<file path="config.mk">
export PLATFORM = asap7
export DESIGN_NAME = riscv_dmem_arbiter
export DESIGN_NICKNAME = d
export VERILOG_FILES = /design/src/rtl/riscv_dmem_arbiter.sv
export SDC_FILE = /design/constraint.sdc
export NUM_CORES = 1
export LEC_CHECK = 0
export ABC_CLOCK_PERIOD_IN_PS = 290
export BUFFER_PORTS_ARGS = -buffer_cell BUFx2_ASAP7_75t_R
export CORE_UTILIZATION = 36
export CORNER = TC
export DETAILED_ROUTE_END_ITERATION = 7
export PLACE_DENSITY = 0.68
export SYNTH_ARGS = -nofsm -noshare
export SYNTH_HDL_FRONTEND = slang
export SYNTH_SLANG_ARGS = --single-unit
</file>
<file path="constraint.sdc">
# times in ps, capacitances in fF
create_clock -name clk -period 290 [get_ports clk]
set_input_delay 0 -clock clk [delete_from_list [all_inputs] [get_ports clk]]
set_output_delay 0 -clock clk [all_outputs]
set_load 2 [all_outputs]
</file>
<file path="src/rtl/riscv_dmem_arbiter.sv">
`default_nettype none
// ============================================================================
// Module   : riscv_dmem_arbiter
// Purpose  : Shares the single data-cache port between the CPU load/store
//            path and an external requester (UART loader / debug port).
//            Each access is sequenced IDLE -> ISSUE -> WAIT -> DONE with a
//            fixed memory read latency. The CPU has priority, and a
//            starvation counter guarantees that the external side progresses.
// Ports    : clk, rst (async, active-low)
//            cpu_req/we/addr/wdata -> cpu_rdata, cpu_ack
//            ext_req/we/addr/wdata -> ext_rdata, ext_ack
//            mem_en/we/addr/wdata  -> data cache, mem_rdata <- data cache
//            owner : 00 none, 01 CPU, 10 external
// Revision : 1.0 - initial release
// ============================================================================
module riscv_dmem_arbiter #(
    parameter int ADDR_W       = 32,
    parameter int DATA_W       = 32,
    parameter int MEM_LAT      = 1,
    parameter int STARVE_LIMIT = 4
) (
    input  logic              clk,
    input  logic              rst,
    // CPU side
    input  logic              cpu_req,
    input  logic              cpu_we,
    input  logic [ADDR_W-1:0] cpu_addr,
    input  logic [DATA_W-1:0] cpu_wdata,
    output logic [DATA_W-1:0] cpu_rdata,
    output logic              cpu_ack,
    // External side
    input  logic              ext_req,
    input  logic              ext_we,
    input  logic [ADDR_W-1:0] ext_addr,
    input  logic [DATA_W-1:0] ext_wdata,
    output logic [DATA_W-1:0] ext_rdata,
    output logic              ext_ack,
    // Data cache side
    output logic              mem_en,
    output logic              mem_we,
    output logic [ADDR_W-1:0] mem_addr,
    output logic [DATA_W-1:0] mem_wdata,
    input  logic [DATA_W-1:0] mem_rdata,
    // Status
    output logic [1:0]        owner
);

    // ------------------------------------------------------------------
    // Constants
    // ------------------------------------------------------------------
    localparam logic [1:0] c_st_idle  = 2'd0;
    localparam logic [1:0] c_st_issue = 2'd1;
    localparam logic [1:0] c_st_wait  = 2'd2;
    localparam logic [1:0] c_st_done  = 2'd3;

    // WAIT counter runs MEM_LAT-1 down to 0
    localparam int c_lat_w = (MEM_LAT > 1) ? $clog2(MEM_LAT) : 1;
    localparam logic [c_lat_w-1:0] c_lat_init = c_lat_w'(MEM_LAT - 1);
    localparam logic [c_lat_w-1:0] c_lat_one  = c_lat_w'(1);

    localparam int c_starve_w = $clog2(STARVE_LIMIT + 1);
    localparam logic [c_starve_w-1:0] c_starve_max = c_starve_w'(STARVE_LIMIT);
    localparam logic [c_starve_w-1:0] c_starve_one = c_starve_w'(1);

    localparam logic [1:0] c_own_none = 2'b00;
    localparam logic [1:0] c_own_cpu  = 2'b01;
    localparam logic [1:0] c_own_ext  = 2'b10;

    // ------------------------------------------------------------------
    // State and latched request fields
    // ------------------------------------------------------------------
    logic [1:0]            r_state;
    logic [1:0]            w_state_nxt;
    logic [c_lat_w-1:0]    r_lat_cnt;
    logic [c_starve_w-1:0] r_starve_cnt;

    logic                  r_own_ext;
    logic                  r_we;
    logic [ADDR_W-1:0]     r_addr;
    logic [DATA_W-1:0]     r_wdata;

    // Registered outputs
    logic                  r_mem_en;
    logic                  r_mem_we;
    logic [ADDR_W-1:0]     r_mem_addr;
    logic [DATA_W-1:0]     r_mem_wdata;
    logic [1:0]            r_owner;
    logic                  r_cpu_ack;
    logic                  r_ext_ack;
    logic [DATA_W-1:0]     r_cpu_rdata;
    logic [DATA_W-1:0]     r_ext_rdata;

    // Arbitration and next-output values
    logic                  w_any_req;
    logic                  w_grant_ext;
    logic                  w_fld_ext;
    logic                  w_fld_we;
    logic [ADDR_W-1:0]     w_fld_addr;
    logic [DATA_W-1:0]     w_fld_wdata;
    logic                  w_mem_active_nxt;
    logic                  w_mem_en_nxt;
    logic                  w_mem_we_nxt;
    logic [ADDR_W-1:0]     w_mem_addr_nxt;
    logic [DATA_W-1:0]     w_mem_wdata_nxt;
    logic [1:0]            w_owner_nxt;
    logic                  w_cpu_ack_nxt;
    logic                  w_ext_ack_nxt;
    logic                  w_capture;

    // External wins a contested slot only once the CPU has used up its
    // allowance of consecutive grants.
    assign w_any_req   = cpu_req | ext_req;
    assign w_grant_ext = ext_req & (~cpu_req | (r_starve_cnt == c_starve_max));

    // Last WAIT cycle: read data from the cache is valid now
    assign w_capture   = (r_state == c_st_wait) && (r_lat_cnt == '0);

    // ------------------------------------------------------------------
    // FSM: state register
    // ------------------------------------------------------------------
    always_ff @(posedge clk or negedge rst) begin
        if (!rst) begin
            r_state <= c_st_idle;
        end else begin
            r_state <= w_state_nxt;
        end
    end

    // ------------------------------------------------------------------
    // FSM: next-state logic
    // ------------------------------------------------------------------
    always_comb begin
        w_state_nxt = r_state;
        case (r_state)
            c_st_idle:  if (w_any_req)         w_state_nxt = c_st_issue;
            c_st_issue:                        w_state_nxt = c_st_wait;
            c_st_wait:  if (r_lat_cnt == '0)   w_state_nxt = c_st_done;
            c_st_done:                         w_state_nxt = c_st_idle;
            default:                           w_state_nxt = c_st_idle;
        endcase
    end

    // ------------------------------------------------------------------
    // FSM: output logic. Outputs are registered, so this computes what
    // they must show in the state being entered. While leaving IDLE the
    // latched fields are not loaded yet, so the winner's inputs are used.
    // ------------------------------------------------------------------
    always_comb begin
        w_fld_ext   = r_own_ext;
        w_fld_we    = r_we;
        w_fld_addr  = r_addr;
        w_fld_wdata = r_wdata;
        if (r_state == c_st_idle) begin
            w_fld_ext   = w_grant_ext;
            w_fld_we    = w_grant_ext ? ext_we    : cpu_we;
            w_fld_addr  = w_grant_ext ? ext_addr  : cpu_addr;
            w_fld_wdata = w_grant_ext ? ext_wdata : cpu_wdata;
        end

        // Address/data/we stay on the bus through ISSUE and WAIT
        w_mem_active_nxt = (w_state_nxt == c_st_issue) || (w_state_nxt == c_st_wait);
        w_mem_en_nxt     = (w_state_nxt == c_st_issue);
        w_mem_we_nxt     = w_mem_active_nxt & w_fld_we;
        w_mem_addr_nxt   = w_mem_active_nxt ? w_fld_addr  : '0;
        w_mem_wdata_nxt  = w_mem_active_nxt ? w_fld_wdata : '0;

        w_owner_nxt      = c_own_none;
        if (w_state_nxt != c_st_idle) begin
            w_owner_nxt  = w_fld_ext ? c_own_ext : c_own_cpu;
        end

        w_cpu_ack_nxt    = (w_state_nxt == c_st_done) & ~w_fld_ext;
        w_ext_ack_nxt    = (w_state_nxt == c_st_done) &  w_fld_ext;
    end

    // ------------------------------------------------------------------
    // Output registers
    // ------------------------------------------------------------------
    always_ff @(posedge clk or negedge rst) begin
        if (!rst) begin
            r_mem_en    <= 1'b0;
            r_mem_we    <= 1'b0;
            r_mem_addr  <= '0;
            r_mem_wdata <= '0;
            r_owner     <= c_own_none;
            r_cpu_ack   <= 1'b0;
            r_ext_ack   <= 1'b0;
        end else begin
            r_mem_en    <= w_mem_en_nxt;
            r_mem_we    <= w_mem_we_nxt;
            r_mem_addr  <= w_mem_addr_nxt;
            r_mem_wdata <= w_mem_wdata_nxt;
            r_owner     <= w_owner_nxt;
            r_cpu_ack   <= w_cpu_ack_nxt;
            r_ext_ack   <= w_ext_ack_nxt;
        end
    end

    // ------------------------------------------------------------------
    // Grant latch and starvation counter
    // ------------------------------------------------------------------
    always_ff @(posedge clk or negedge rst) begin
        if (!rst) begin
            r_own_ext    <= 1'b0;
            r_we         <= 1'b0;
            r_addr       <= '0;
            r_wdata      <= '0;
            r_starve_cnt <= '0;
        end else if ((r_state == c_st_idle) && w_any_req) begin
            r_own_ext <= w_grant_ext;
            r_we      <= w_grant_ext ? ext_we    : cpu_we;
            r_addr    <= w_grant_ext ? ext_addr  : cpu_addr;
            r_wdata   <= w_grant_ext ? ext_wdata : cpu_wdata;
            // Only CPU grants that overtake a waiting external request count
            if (w_grant_ext || !ext_req) begin
                r_starve_cnt <= '0;
            end else if (r_starve_cnt != c_starve_max) begin
                r_starve_cnt <= r_starve_cnt + c_starve_one;
            end
        end
    end

    // ------------------------------------------------------------------
    // Memory latency counter
    // ------------------------------------------------------------------
    always_ff @(posedge clk or negedge rst) begin
        if (!rst) begin
            r_lat_cnt <= '0;
        end else if (r_state == c_st_issue) begin
            r_lat_cnt <= c_lat_init;
        end else if ((r_state == c_st_wait) && (r_lat_cnt != '0)) begin
            r_lat_cnt <= r_lat_cnt - c_lat_one;
        end
    end

    // ------------------------------------------------------------------
    // Read data capture into the owner's register. Writes capture too;
    // the value is simply not meaningful then.
    // ------------------------------------------------------------------
    always_ff @(posedge clk or negedge rst) begin
        if (!rst) begin
            r_cpu_rdata <= '0;
            r_ext_rdata <= '0;
        end else if (w_capture) begin
            if (r_own_ext) begin
                r_ext_rdata <= mem_rdata;
            end else begin
                r_cpu_rdata <= mem_rdata;
            end
        end
    end

    assign mem_en    = r_mem_en;
    assign mem_we    = r_mem_we;
    assign mem_addr  = r_mem_addr;
    assign mem_wdata = r_mem_wdata;
    assign owner     = r_owner;
    assign cpu_ack   = r_cpu_ack;
    assign ext_ack   = r_ext_ack;
    assign cpu_rdata = r_cpu_rdata;
    assign ext_rdata = r_ext_rdata;

endmodule
`default_nettype wire

</file>
* Word-level counts from Yosys, hierarchy flattened *
Cells that the tools add are included.

word-level totals
  bits in writable memories = 0
  logic and storage cells = 67
  latch bits = 0
  bits in read-only memories = 0
  memories kept = 0
  output and inout port bits = 134
  register bits after elaboration = 206
  input bits = 166

operators by class
  $mul = 0
  order comparisons = 0
  reductions and logical operators = 13
  add/sub/neg operators = 2
  bitwise operators = 10
  shift-type cells = 0
  mux-type cells = 18
  equal/unequal tests = 8
  divide/modulo/power cells = 0

operators with widths
  operator                                                         count
  32-bit two-way mux                                               6
  2-bit == test, second input constant                             4
  2-bit two-way mux                                                4
  2-bit one-hot mux with 4 select lines                            1
  3-bit two-way mux                                                2
  2-bit AND reduction                                              3
  2-bit nonzero test                                               3
  1-bit two-way mux                                                5
  1-bit bitwise AND                                                4
  2-bit by 1-bit == test with 1-bit output, second input constant  2
  1-bit inverter                                                   4
  3-bit by 1-bit adder with 3-bit output, second input constant    1
  3-bit == test, second input constant                             1
  1-bit logical AND                                                3
  3-bit != test, second input constant                             1
  2-bit logical NOT                                                1
  1-bit logical OR                                                 2
  1-bit bitwise OR                                                 2
  1-bit logical NOT                                                1
  1-bit subtractor, second input constant                          1

* Logic depth before layout (Yosys ltp) *
Gate-level depths: netlist of run 1.

  depth after elaboration = 6
  depth in mapped cells = 7

* Worst setup path after synthesis of run 1 *
OpenSTA, ideal clock, no wires.

  path kind = reg2reg
  start point = register r_starve_cnt[0]
  end point = register r_mem_addr[12], in the netlist mem_addr[12]
  setup time = 19.6 ps
  data required time = 270.4 ps
  setup slack = 37.0 ps
  cell stages (with the launch flop) = 8
  path buffers = 3
  data arrival time = 233.5 ps
  cells stage by stage = DFFASRHQNx1 > AND2x2 > AO32x1 > BUFx6f > BUFx12f > BUFx6f > NOR2x1 > OA211x2

on the way
  longest elaborated chain between the ends = 6

RTL lines
  what                    RTL line  text
  from (decl)             75        logic [c_starve_w-1:0] r_starve_cnt;
  from (signal assigned)  218       r_starve_cnt <= r_starve_cnt + c_starve_one;
  3-bit == test           113       assign w_grant_ext = ext_req & (~cpu_req | (r_starve_cnt == c_starve_max));
  1-bit bitwise OR        113
  1-bit bitwise AND       113
  32-bit two-way mux      156       w_fld_addr = w_grant_ext ? ext_addr : cpu_addr;
  32-bit two-way mux      153       if (r_state == c_st_idle) begin
  32-bit two-way mux      164       w_mem_addr_nxt = w_mem_active_nxt ? w_fld_addr : '0;
  via w_mem_addr_nxt[12]  103       logic [ADDR_W-1:0] w_mem_addr_nxt;
  to (signal assigned)    191       r_mem_addr <= w_mem_addr_nxt;
  to (decl)               85        logic [ADDR_W-1:0] r_mem_addr;

The timed path passes the listed nets, and every way through them passes these cells.
A chain may end at the register's enable or synchronous reset.

* Final worst setup path of run 1 *
  start point = register r_state[0]
  end point = register r_addr[11]

on the way
  longest elaborated chain between the ends = 2

RTL lines
  what                    RTL line  text
  from (decl)             72        logic [1:0] r_state;
  from (signal assigned)  123       r_state <= c_st_idle;
  from (signal assigned)  125       r_state <= w_state_nxt;
  2-bit logical NOT       209       end else if ((r_state == c_st_idle) && w_any_req) begin
  1-bit logical AND       209
  to (signal assigned)    212       r_addr <= w_grant_ext ? ext_addr : cpu_addr;
  to (decl)               79        logic [ADDR_W-1:0] r_addr;

No other way between the ends.

==> results.yml, run 1 <==
final_layout:
  final_area_um2: 245
  diodes: 0
  layout_commonest_cell: "BUFx2"
  fill_cells: 1719
  ff_latch_area_um2: 78.1
  most-common-layout-cells: "1053 x BUFx2, 206 x INVx1, 206 x DFFASRHQNx1, 206 x TIEHIx1, 201 x AO21x1"
  nets: 2496
  drive_gt1_frac: 0.538
  area_growth_syn_to_layout_pct: 62.4
  multi_input_area_um2: 57.2
global_routing:
  grt_pass1_vias: 12300
  grt_usage: 0.0908
  grt_pass1_wl_mm: 6.09
  grt_max_degree: 131
  grt_overflow: 0
worst_setup_path:
  crit_type: "reg2reg"
  worst_setup_path_start_kind: "flip-flop"
  cp_max_fo: 96
  critPathArrivalTime_ps: 443
  cp.required_ps: 370
  end_kind: "flip-flop"
timing:
  relSlewSlack: 0.0731
  period_minus_slack_ps: 363
  tightest_slew_ps: 297
  finClkSkew_ps: 9.03
  hold_violations: 0
  setup_viol: 65
  period_share: 1.25
  max_freq_ghz: 2.75
  fin_ws_ps: -73.4
  slew_viol_final: 0
drt:
  wire_per_inst_um: 1.85
  vias: 15100
  drc: 0
  routed_via_density: 6.04
  wl_m3_mm: 2.36
  drt-m2-wl_mm: 1.47
  drt_iter0_drc: 282
  drt_pass1_iterations: 5
  drtAntennaViolNets: 0
  dr_wl_m4_um: 581
  drt-total-wl_mm: 4.63
cts:
  cts_buffers: 27
  cts.sinks: 206
  cts_buffer_depth: 3
  cts-root-buf: "BUFx4"
  clk_latency_ps: 103
  cts_tree: "done"
  cts.clk_slew.worst_paths_ps: 16
  htree_levels: 1
synthesis:
  synth_top_cell_by_area: "DFFASRHQNx1"
  synth.top_cells.by_area: "DFFASRHQNx1 52%, AO21x1 12%, NOR2x1 7.7%, NAND2x1 7.6%, INVx1 6.0%"
  synth_flop_cell: "DFFASRHQNx1"
  synth_cells: 1097
  synth_seq_cells: 206
  syn_area_per_cell_um2: 0.137
  async_flop_share: 1.00
  synthDistinctLibCells: 21
  ys_seq_area_frac: 0.518
  synth_top_area_share: 0.518
  yosysWarnings: 1
  synth_area_um2: 151
status:
  violations: "negative setup slack"
  status: "complete, but fails checks"
placed_design:
  placed_cell_area_um2: 182
  post-place-ws_ps: 24.4
  gp_congestion: 0.544
  io_buffers: 299
  place_hpwl_mm: 2.39
floorplanning:
  die_x_um: 22.5
  start_util: 0.365
  io_pins: 300
  core-area_um2: 413
  dieArea_um2: 505
  fp-row-count: 75
  dieHeight_um: 22.5
flow_run:
  cap_violations: 0
pwr:
  power_density_nw_per_um2: 20200
  peakVddDrop_mv: 8.39
  p_leak_nw: 174
hold_path:
  hp-class: "in2reg"
## worst max-delay path, cell delays in order (launching register included)
cell and delay [ps]:
DFFASRHQNx1 76, AND2x4 29, OAI21x1 29, BUFx24 43, NAND2x1 46, OA21x2 29
## routing by layer
metal	vias to the layer above	share of wire	GRT usage
M1	5703	-	-
M2	7946	0.32	0.199
M3	1209	0.51	0.187
M4	197	0.13	0.0346
M5	10	0.043	0.0240
M6	8	0.0013	0
M7	-	0.0026	0
## flip-flops by register name, summed over array words and instances (netlist names), 2 cells and up
register      flops
cpu_rdata        32
ext_rdata        32
mem_addr         32
mem_wdata        32
r_addr           32
r_wdata          32
r_starve_cnt      3
owner             2
r_state           2
## worst paths after layout
kind                                   start            to  slack [ps]  cells past startpoint
worst min-delay path            cpu_addr[28]    r_addr[28]           6                      8
max in group asynchronous                rst  mem_wdata[0]         162                      8
worst max register to register    r_state[0]    r_addr[11]         -73                      5
worst max-delay path              r_state[0]    r_addr[11]         -73                      5
worst min register to register     r_lat_cnt     r_lat_cnt          62                      1
min in group asynchronous                rst  mem_addr[17]           9                      7
## report_power, final
group          internal, mW  switching, mW
clock                 0.462          0.312
sequential             1.40          0.274
combinational          1.33           1.17
## stage by stage
stage / std cells / util / total power, mW / hold WS (ps) / TNS, ps
after global routing: 2497 / 0.592 / 5.11 / 0.326 / -1946
after CTS: 2099 / 0.521 / 4.75 / -73.3 / 0
final: 2497 / 0.592 / 4.94 / 5.66 / -2390
after global placement: 1701 / 0.441 / 3.82 / 26.2 / 0
after floorplan: 1302 / - / 3.36 / -21.2 / 0
after detailed placement: 1701 / 0.441 / 3.84 / 25.6 / 0
## logic make-up after synthesis
logic type,share of synthesized area
AOI/OAI and AO/OA,0.216
and+or+nand+nor,0.159
xor gates and xnor gates,0.00213
buffers and inverters,0.105
other,0.000290
DFF,0.518
## timing repair
action,in CTS,in global routing
setup buffers,0,1
endpoints found under the setup margin,0,47
endpoints found under the hold margin,401,140
hold buffers,352,397
## cell usage after synthesis, types with 2 or more instances
master / instances
DFFASRHQNx1: 206
INVx1: 206
AO21x1: 201
NOR2x1: 132
NAND2x1: 131
OA211x2: 66
OA21x2: 66
BUFx2: 43
BUFx3: 13
BUFx6f: 12
AND2x2: 4
AND3x1: 3
BUFx12f: 3
AND4x1: 2
AO32x1: 2
XOR2x2: 2
## layout make-up
| class | count | share of cell area |
|---|---|---|
| inverters | 207 | 0.0370 |
| multi-input cells | 612 | 0.234 |
| clock buffers | 45 | 0.0289 |
| well taps | 150 | 0.0179 |
| clock inverters | 1 | 0.000298 |
| tie cells | 206 | 0.0368 |
| repair buffers | 1070 | 0.326 |
| flip-flops and latches | 206 | 0.319 |
Power figures use the tool's default switching activity.
==> inputs of run 2 (changes only) <==
--- a/config.mk
+++ b/config.mk
@@ -10,6 +10,7 @@
 export CORE_UTILIZATION = 36
 export CORNER = TC
 export DETAILED_ROUTE_END_ITERATION = 7
+export MAX_ROUTING_LAYER = M5
 export PLACE_DENSITY = 0.68
 export SYNTH_ARGS = -nofsm -noshare
 export SYNTH_HDL_FRONTEND = slang
==> results.yml, run 2 (same netlist as run 1, synthesis figures left out) <==
global_routing:
  grt_usage: 0.115
  busiest_layer: "M2"
  grtUsagem3: 0.180
  grt_pass1_vias: 12200
  grt_overflow: 0
  gr-usage-m4: 0.0233
  grt_max_degree: 131
  grt_pass1_wl_mm: 5.96
  grtUsagem2: 0.204
worst_setup_path:
  r2r_start: "r_starve_cnt[0]"
  crit_type: "reg2reg"
  timing.rr.end: "mem_addr[11]"
  cp.depth: 6
  slowest_delay_ps: 59
  crit_chain: "AND2x2 -> AO32x2 -> BUFx8 -> NOR2x1 -> BUFx2 -> OA211x2"
  end_kind: "flip-flop"
  ff2ff_setup_slack_ps: -7
  crit_family: "compound AO/OA/AOI/OAI gates"
  cp.required_ps: 369
  slowest_stage: "DFFASRHQNx1"
  worstSetupEndpoint: "mem_addr[11]"
  reg2reg_depth: 6
  cp_max_fo: 73
  critPathArrivalTime_ps: 376
  worst_setup_path_start_kind: "flip-flop"
  worst-path-buf-inv: 2
  worstSetupStartpoint: "r_starve_cnt[0]"
drt:
  drt-total-wl_mm: 4.50
  drt_pass1_iterations: 4
  vias: 14800
  drt_iter0_drc: 335
  wl_m3_mm: 2.30
  wire_per_inst_um: 1.81
  drt-m2-wl_mm: 1.46
  dr_wl_m4_um: 531
  drc: 0
  drtAntennaViolNets: 0
  routed_via_density: 5.94
timing:
  slew_viol_final: 0
  rsz0062_at_grt: "true"
  hold_violations: 0
  setup_viol: 12
  finClkSkew_ps: 6.99
  fin_ws_ps: -6.84
  period_minus_slack_ps: 297
  tightest_slew_ps: 223
  max_freq_ghz: 3.37
  relSlewSlack: 0.303
  tns_ps: -28.7
  period_share: 1.02
status:
  violations: "negative setup slack"
  status: "complete, but fails checks"
final_layout:
  multi_input_area_um2: 56.8
  layout_commonest_cell: "BUFx2"
  area_growth_syn_to_layout_pct: 61.8
  fill_cells: 1733
  nets: 2481
  diodes: 0
  final_core_util: 0.590
  drive_gt1_frac: 0.533
  ff_latch_area_um2: 78.1
  most-common-layout-cells: "1034 x BUFx2, 206 x INVx1, 206 x DFFASRHQNx1, 206 x TIEHIx1, 201 x AO21x1"
  finish.cell_count_without_fillers: 2482
pwr:
  peakVddDrop_mv: 7.64
  finalPower_mw: 4.96
  p_leak_nw: 174
  power_density_nw_per_um2: 20300
cts:
  cts.sinks: 206
  htree_levels: 1
  cts-root-buf: "BUFx4"
  clk_latency_ps: 99
  cts_buffers: 26
  cts.clk_slew.worst_paths_ps: 17
  cts_buffer_depth: 3
  cts_tree: "done"
floorplanning:
  dieHeight_um: 22.5
  core-area_um2: 413
  io_pins: 300
  start_util: 0.365
  fp-row-count: 75
  die_x_um: 22.5
  dieArea_um2: 505
placed_design:
  gp_congestion: 0.594
  io_buffers: 299
  dp.cells: 1700
  place_hpwl_mm: 2.38
hold_path:
  hp-class: "in2reg"
flow_run:
  cap_violations: 0
[run 2: cell count changes in the layout (fill, tap and decap cells not counted), sizes merged]
cell  before   now
BUF     1115  1101
INV      208   207
[run 2: timing repair]
item	CTS	global route
hold endpoints to repair	406	136
setup buffers	0	4
hold buffers	353	378
resized for setup	0	3
endpoints found under the setup margin	0	68
[run 2: per-stage QoR]
stage                     setup slack (ps)  cell area (µm²)  hold WS (ps)
after global routing                 -7.57              244         0.160
after floorplan                       37.0              160         -21.2
after detailed placement              21.2              182          15.9
final                                -6.84              244          7.42
after global placement                22.9              182          15.9
after CTS                             7.97              215         -70.8
[run 2: worst min-delay path by stage]
stage | from | to | slack [ps] | cells after the start
after floorplan | rst | cpu_ack | -21 | 0
after global placement | rst | ext_rdata[26] | 16 | 1
after detailed placement | rst | ext_rdata[26] | 16 | 1
after CTS | cpu_req | r_starve_cnt[2] | -71 | 2
after global routing | ext_wdata[16] | mem_wdata[16] | 0.2 | 6
final | cpu_addr[12] | r_addr[12] | 7 | 8
[run 2: worst reg2reg max path, stage delays in order, from the launching register on]
cell and delay (ps):
DFFASRHQNx1 59, AND2x2 25, AO32x2 45, BUFx8 45, NOR2x1 51, BUFx2 25, OA211x2 26
[run 2: cell type report]
type / instances / area share
clock buffer: 45 / 0.0299
multi-input combinational: 612 / 0.233
inverter: 207 / 0.0372
sequential: 206 / 0.320
timing repair buffer: 1056 / 0.325
tie: 206 / 0.0369
tap: 150 / 0.0179
[run 2: power by group]
part           switching (mW)  internal [mW]  leakage, nW
registers               0.264           1.39         35.5
clock network           0.305          0.476         9.87
logic                    1.17           1.34          128
total                    1.74           3.21          174
[run 2: per-layer routing]
metal  share of wire  vias to the layer above
M7                 0                        -
M6                 0                        0
M5             0.045                        0
M4              0.12                      207
M3              0.51                     1124
M2              0.32                     7749
M1                 -                     5673
==> inputs of run 3 (changes only) <==
--- a/config.mk
+++ b/config.mk
@@ -5,10 +5,12 @@
 export SDC_FILE = /design/constraint.sdc
 export NUM_CORES = 1
 export LEC_CHECK = 0
-export ABC_CLOCK_PERIOD_IN_PS = 290
+export ABC_CLOCK_PERIOD_IN_PS = 330
 export BUFFER_PORTS_ARGS = -buffer_cell BUFx2_ASAP7_75t_R
+export CORE_MARGIN = 2
 export CORE_UTILIZATION = 36
 export CORNER = TC
+export CTS_BUF_LIST = BUFx4_ASAP7_75t_R BUFx8_ASAP7_75t_R
 export DETAILED_ROUTE_END_ITERATION = 7
 export MAX_ROUTING_LAYER = M5
 export PLACE_DENSITY = 0.68
==> constraint.sdc (replaced) <==
# times in ps, capacitances in fF
create_clock -name clk -period 330 [get_ports clk]
set_input_delay 0 -clock clk [delete_from_list [all_inputs] [get_ports clk]]
set_output_delay 0 -clock clk [all_outputs]
set_load 2 [all_outputs]
==> results.yml, run 3 (same netlist as run 1, synthesis figures left out) <==
global_routing:
  grt_usage: 0.106
  grt_pass1_vias: 12200
  grt_pass1_wl_mm: 6.38
  grt_max_degree: 131
  grt_overflow: 0
timing:
  tns_ps: -523
  slew_viol_final: 0
  finClkSkew_ps: 7.71
  period_share: 1.08
  hold_violations: 32
  setup_viol: 29
  period_minus_slack_ps: 356
  relSlewSlack: 0.133
  fin_ws_ps: -25.9
  tightest_slew_ps: 277
  max_freq_ghz: 2.81
  worst_hold_slack_ps: -19.8
worst_setup_path:
  cp.required_ps: 418
  worst_setup_path_start_kind: "flip-flop"
  crit_type: "reg2reg"
  critPathArrivalTime_ps: 444
  cp_max_fo: 92
  end_kind: "flip-flop"
pwr:
  finalPower_mw: 4.49
  power_density_nw_per_um2: 18300
  p_leak_nw: 177
  peakVddDrop_mv: 8.49
placed_design:
  gp_congestion: 0.601
  io_buffers: 299
  post-place-ws_ps: 44.3
  place_hpwl_mm: 2.69
  placed_cell_area_um2: 182
drt:
  wire_per_inst_um: 1.96
  drt-m2-wl_mm: 1.60
  drtAntennaViolNets: 0
  dr_wl_m4_um: 720
  routed_via_density: 6.02
  vias: 15200
  drc: 0
  drt_pass1_iterations: 4
  drt_iter0_drc: 405
  drt-total-wl_mm: 4.94
  wl_m3_mm: 2.35
final_layout:
  area_growth_syn_to_layout_pct: 63.2
  layout_commonest_cell: "BUFx2"
  final_area_um2: 246
  nets: 2522
  diodes: 0
  drive_gt1_frac: 0.540
  multi_input_area_um2: 56.7
  ff_latch_area_um2: 78.1
  final_core_util: 0.597
  fill_cells: 1830
  most-common-layout-cells: "1069 x BUFx2, 206 x INVx1, 206 x DFFASRHQNx1, 206 x TIEHIx1, 201 x AO21x1"
floorplanning:
  core-area_um2: 412
  dieHeight_um: 24.5
  dieArea_um2: 598
  fp-row-count: 75
  start_util: 0.366
  io_pins: 300
  die_x_um: 24.5
status:
  status: "complete, but fails checks"
  violations: "negative hold slack, negative setup slack"
cts:
  cts_buffers: 26
  cts.sinks: 206
  cts_tree: "done"
  clk_latency_ps: 99
  cts-root-buf: "BUFx4"
  cts.clk_slew.worst_paths_ps: 15
  cts_buffer_depth: 3
  htree_levels: 1
flow_run:
  cap_violations: 0
hold_path:
  hp-class: "in2reg"
==> run 3: path summary, 6_finish.rpt <==
path / start / end / slack [ps] / depth (start not counted)
setup / recovery: r_state[0] / r_wdata[18] / -26 / 6
hold / removal: ext_wdata[25] / r_wdata[25] / -20 / 5
setup reg to reg: r_state[0] / r_wdata[18] / -26 / 6
hold reg to reg: r_lat_cnt / r_lat_cnt / 63 / 1
max in group asynchronous: rst / mem_addr[1] / 263 / 6
min in group asynchronous: rst / mem_addr[0] / 7 / 6
==> run 3: report_power, final <==
group / switching, mW / internal (mW) / total (mW)
Combinational: 1.09 / 1.33 / 2.42
Clock: 0.263 / 0.355 / 0.618
Sequential: 0.232 / 1.23 / 1.46
==> run 3: routing by layer <==
metal / vias up / GRT usage / share of wire
M1: 5753 / - / -
M2: 8040 / 0.185 / 0.32
M3: 1194 / 0.151 / 0.48
M4: 198 / 0.0376 / 0.15
M5: 0 / 0.0303 / 0.054
M6: 0 / - / 0
M7: - / - / 0
==> run 3: area by class of cell <==
cell class                      instances  area share
Clock buffer                           41      0.0253
Tap cell                              150      0.0178
Clock inverter                          2    0.000474
Tie cell                              206      0.0366
Timing Repair Buffer                 1097       0.335
Inverter                              207      0.0369
Multi-Input combinational cell        612       0.231
Sequential cell                       206       0.317
==> run 3: metrics by stage <==
step	instances	hold slack, ps
finish	2521	-19.8
CTS	2094	-63.3
detailed placement	1700	26.4
global placement	1700	26.3
floorplan	1302	-21.2
global route	2521	-27.9
==> run 3: what timing repair did <==
action                                  4_1_cts  5_1_grt
endpoints found under the setup margin        0       54
setup buffers                                 0        5
hold buffers                                351      421
hold endpoints to repair                    408      132
==> run 3: worst max-delay path, stage by stage (launching register included) <==
cell and delay, ps:
DFFASRHQNx1 72, AND2x2 34, OAI21x1 25, BUFx12f 31
AO21x1 53, BUFx2 20, OA21x2 23
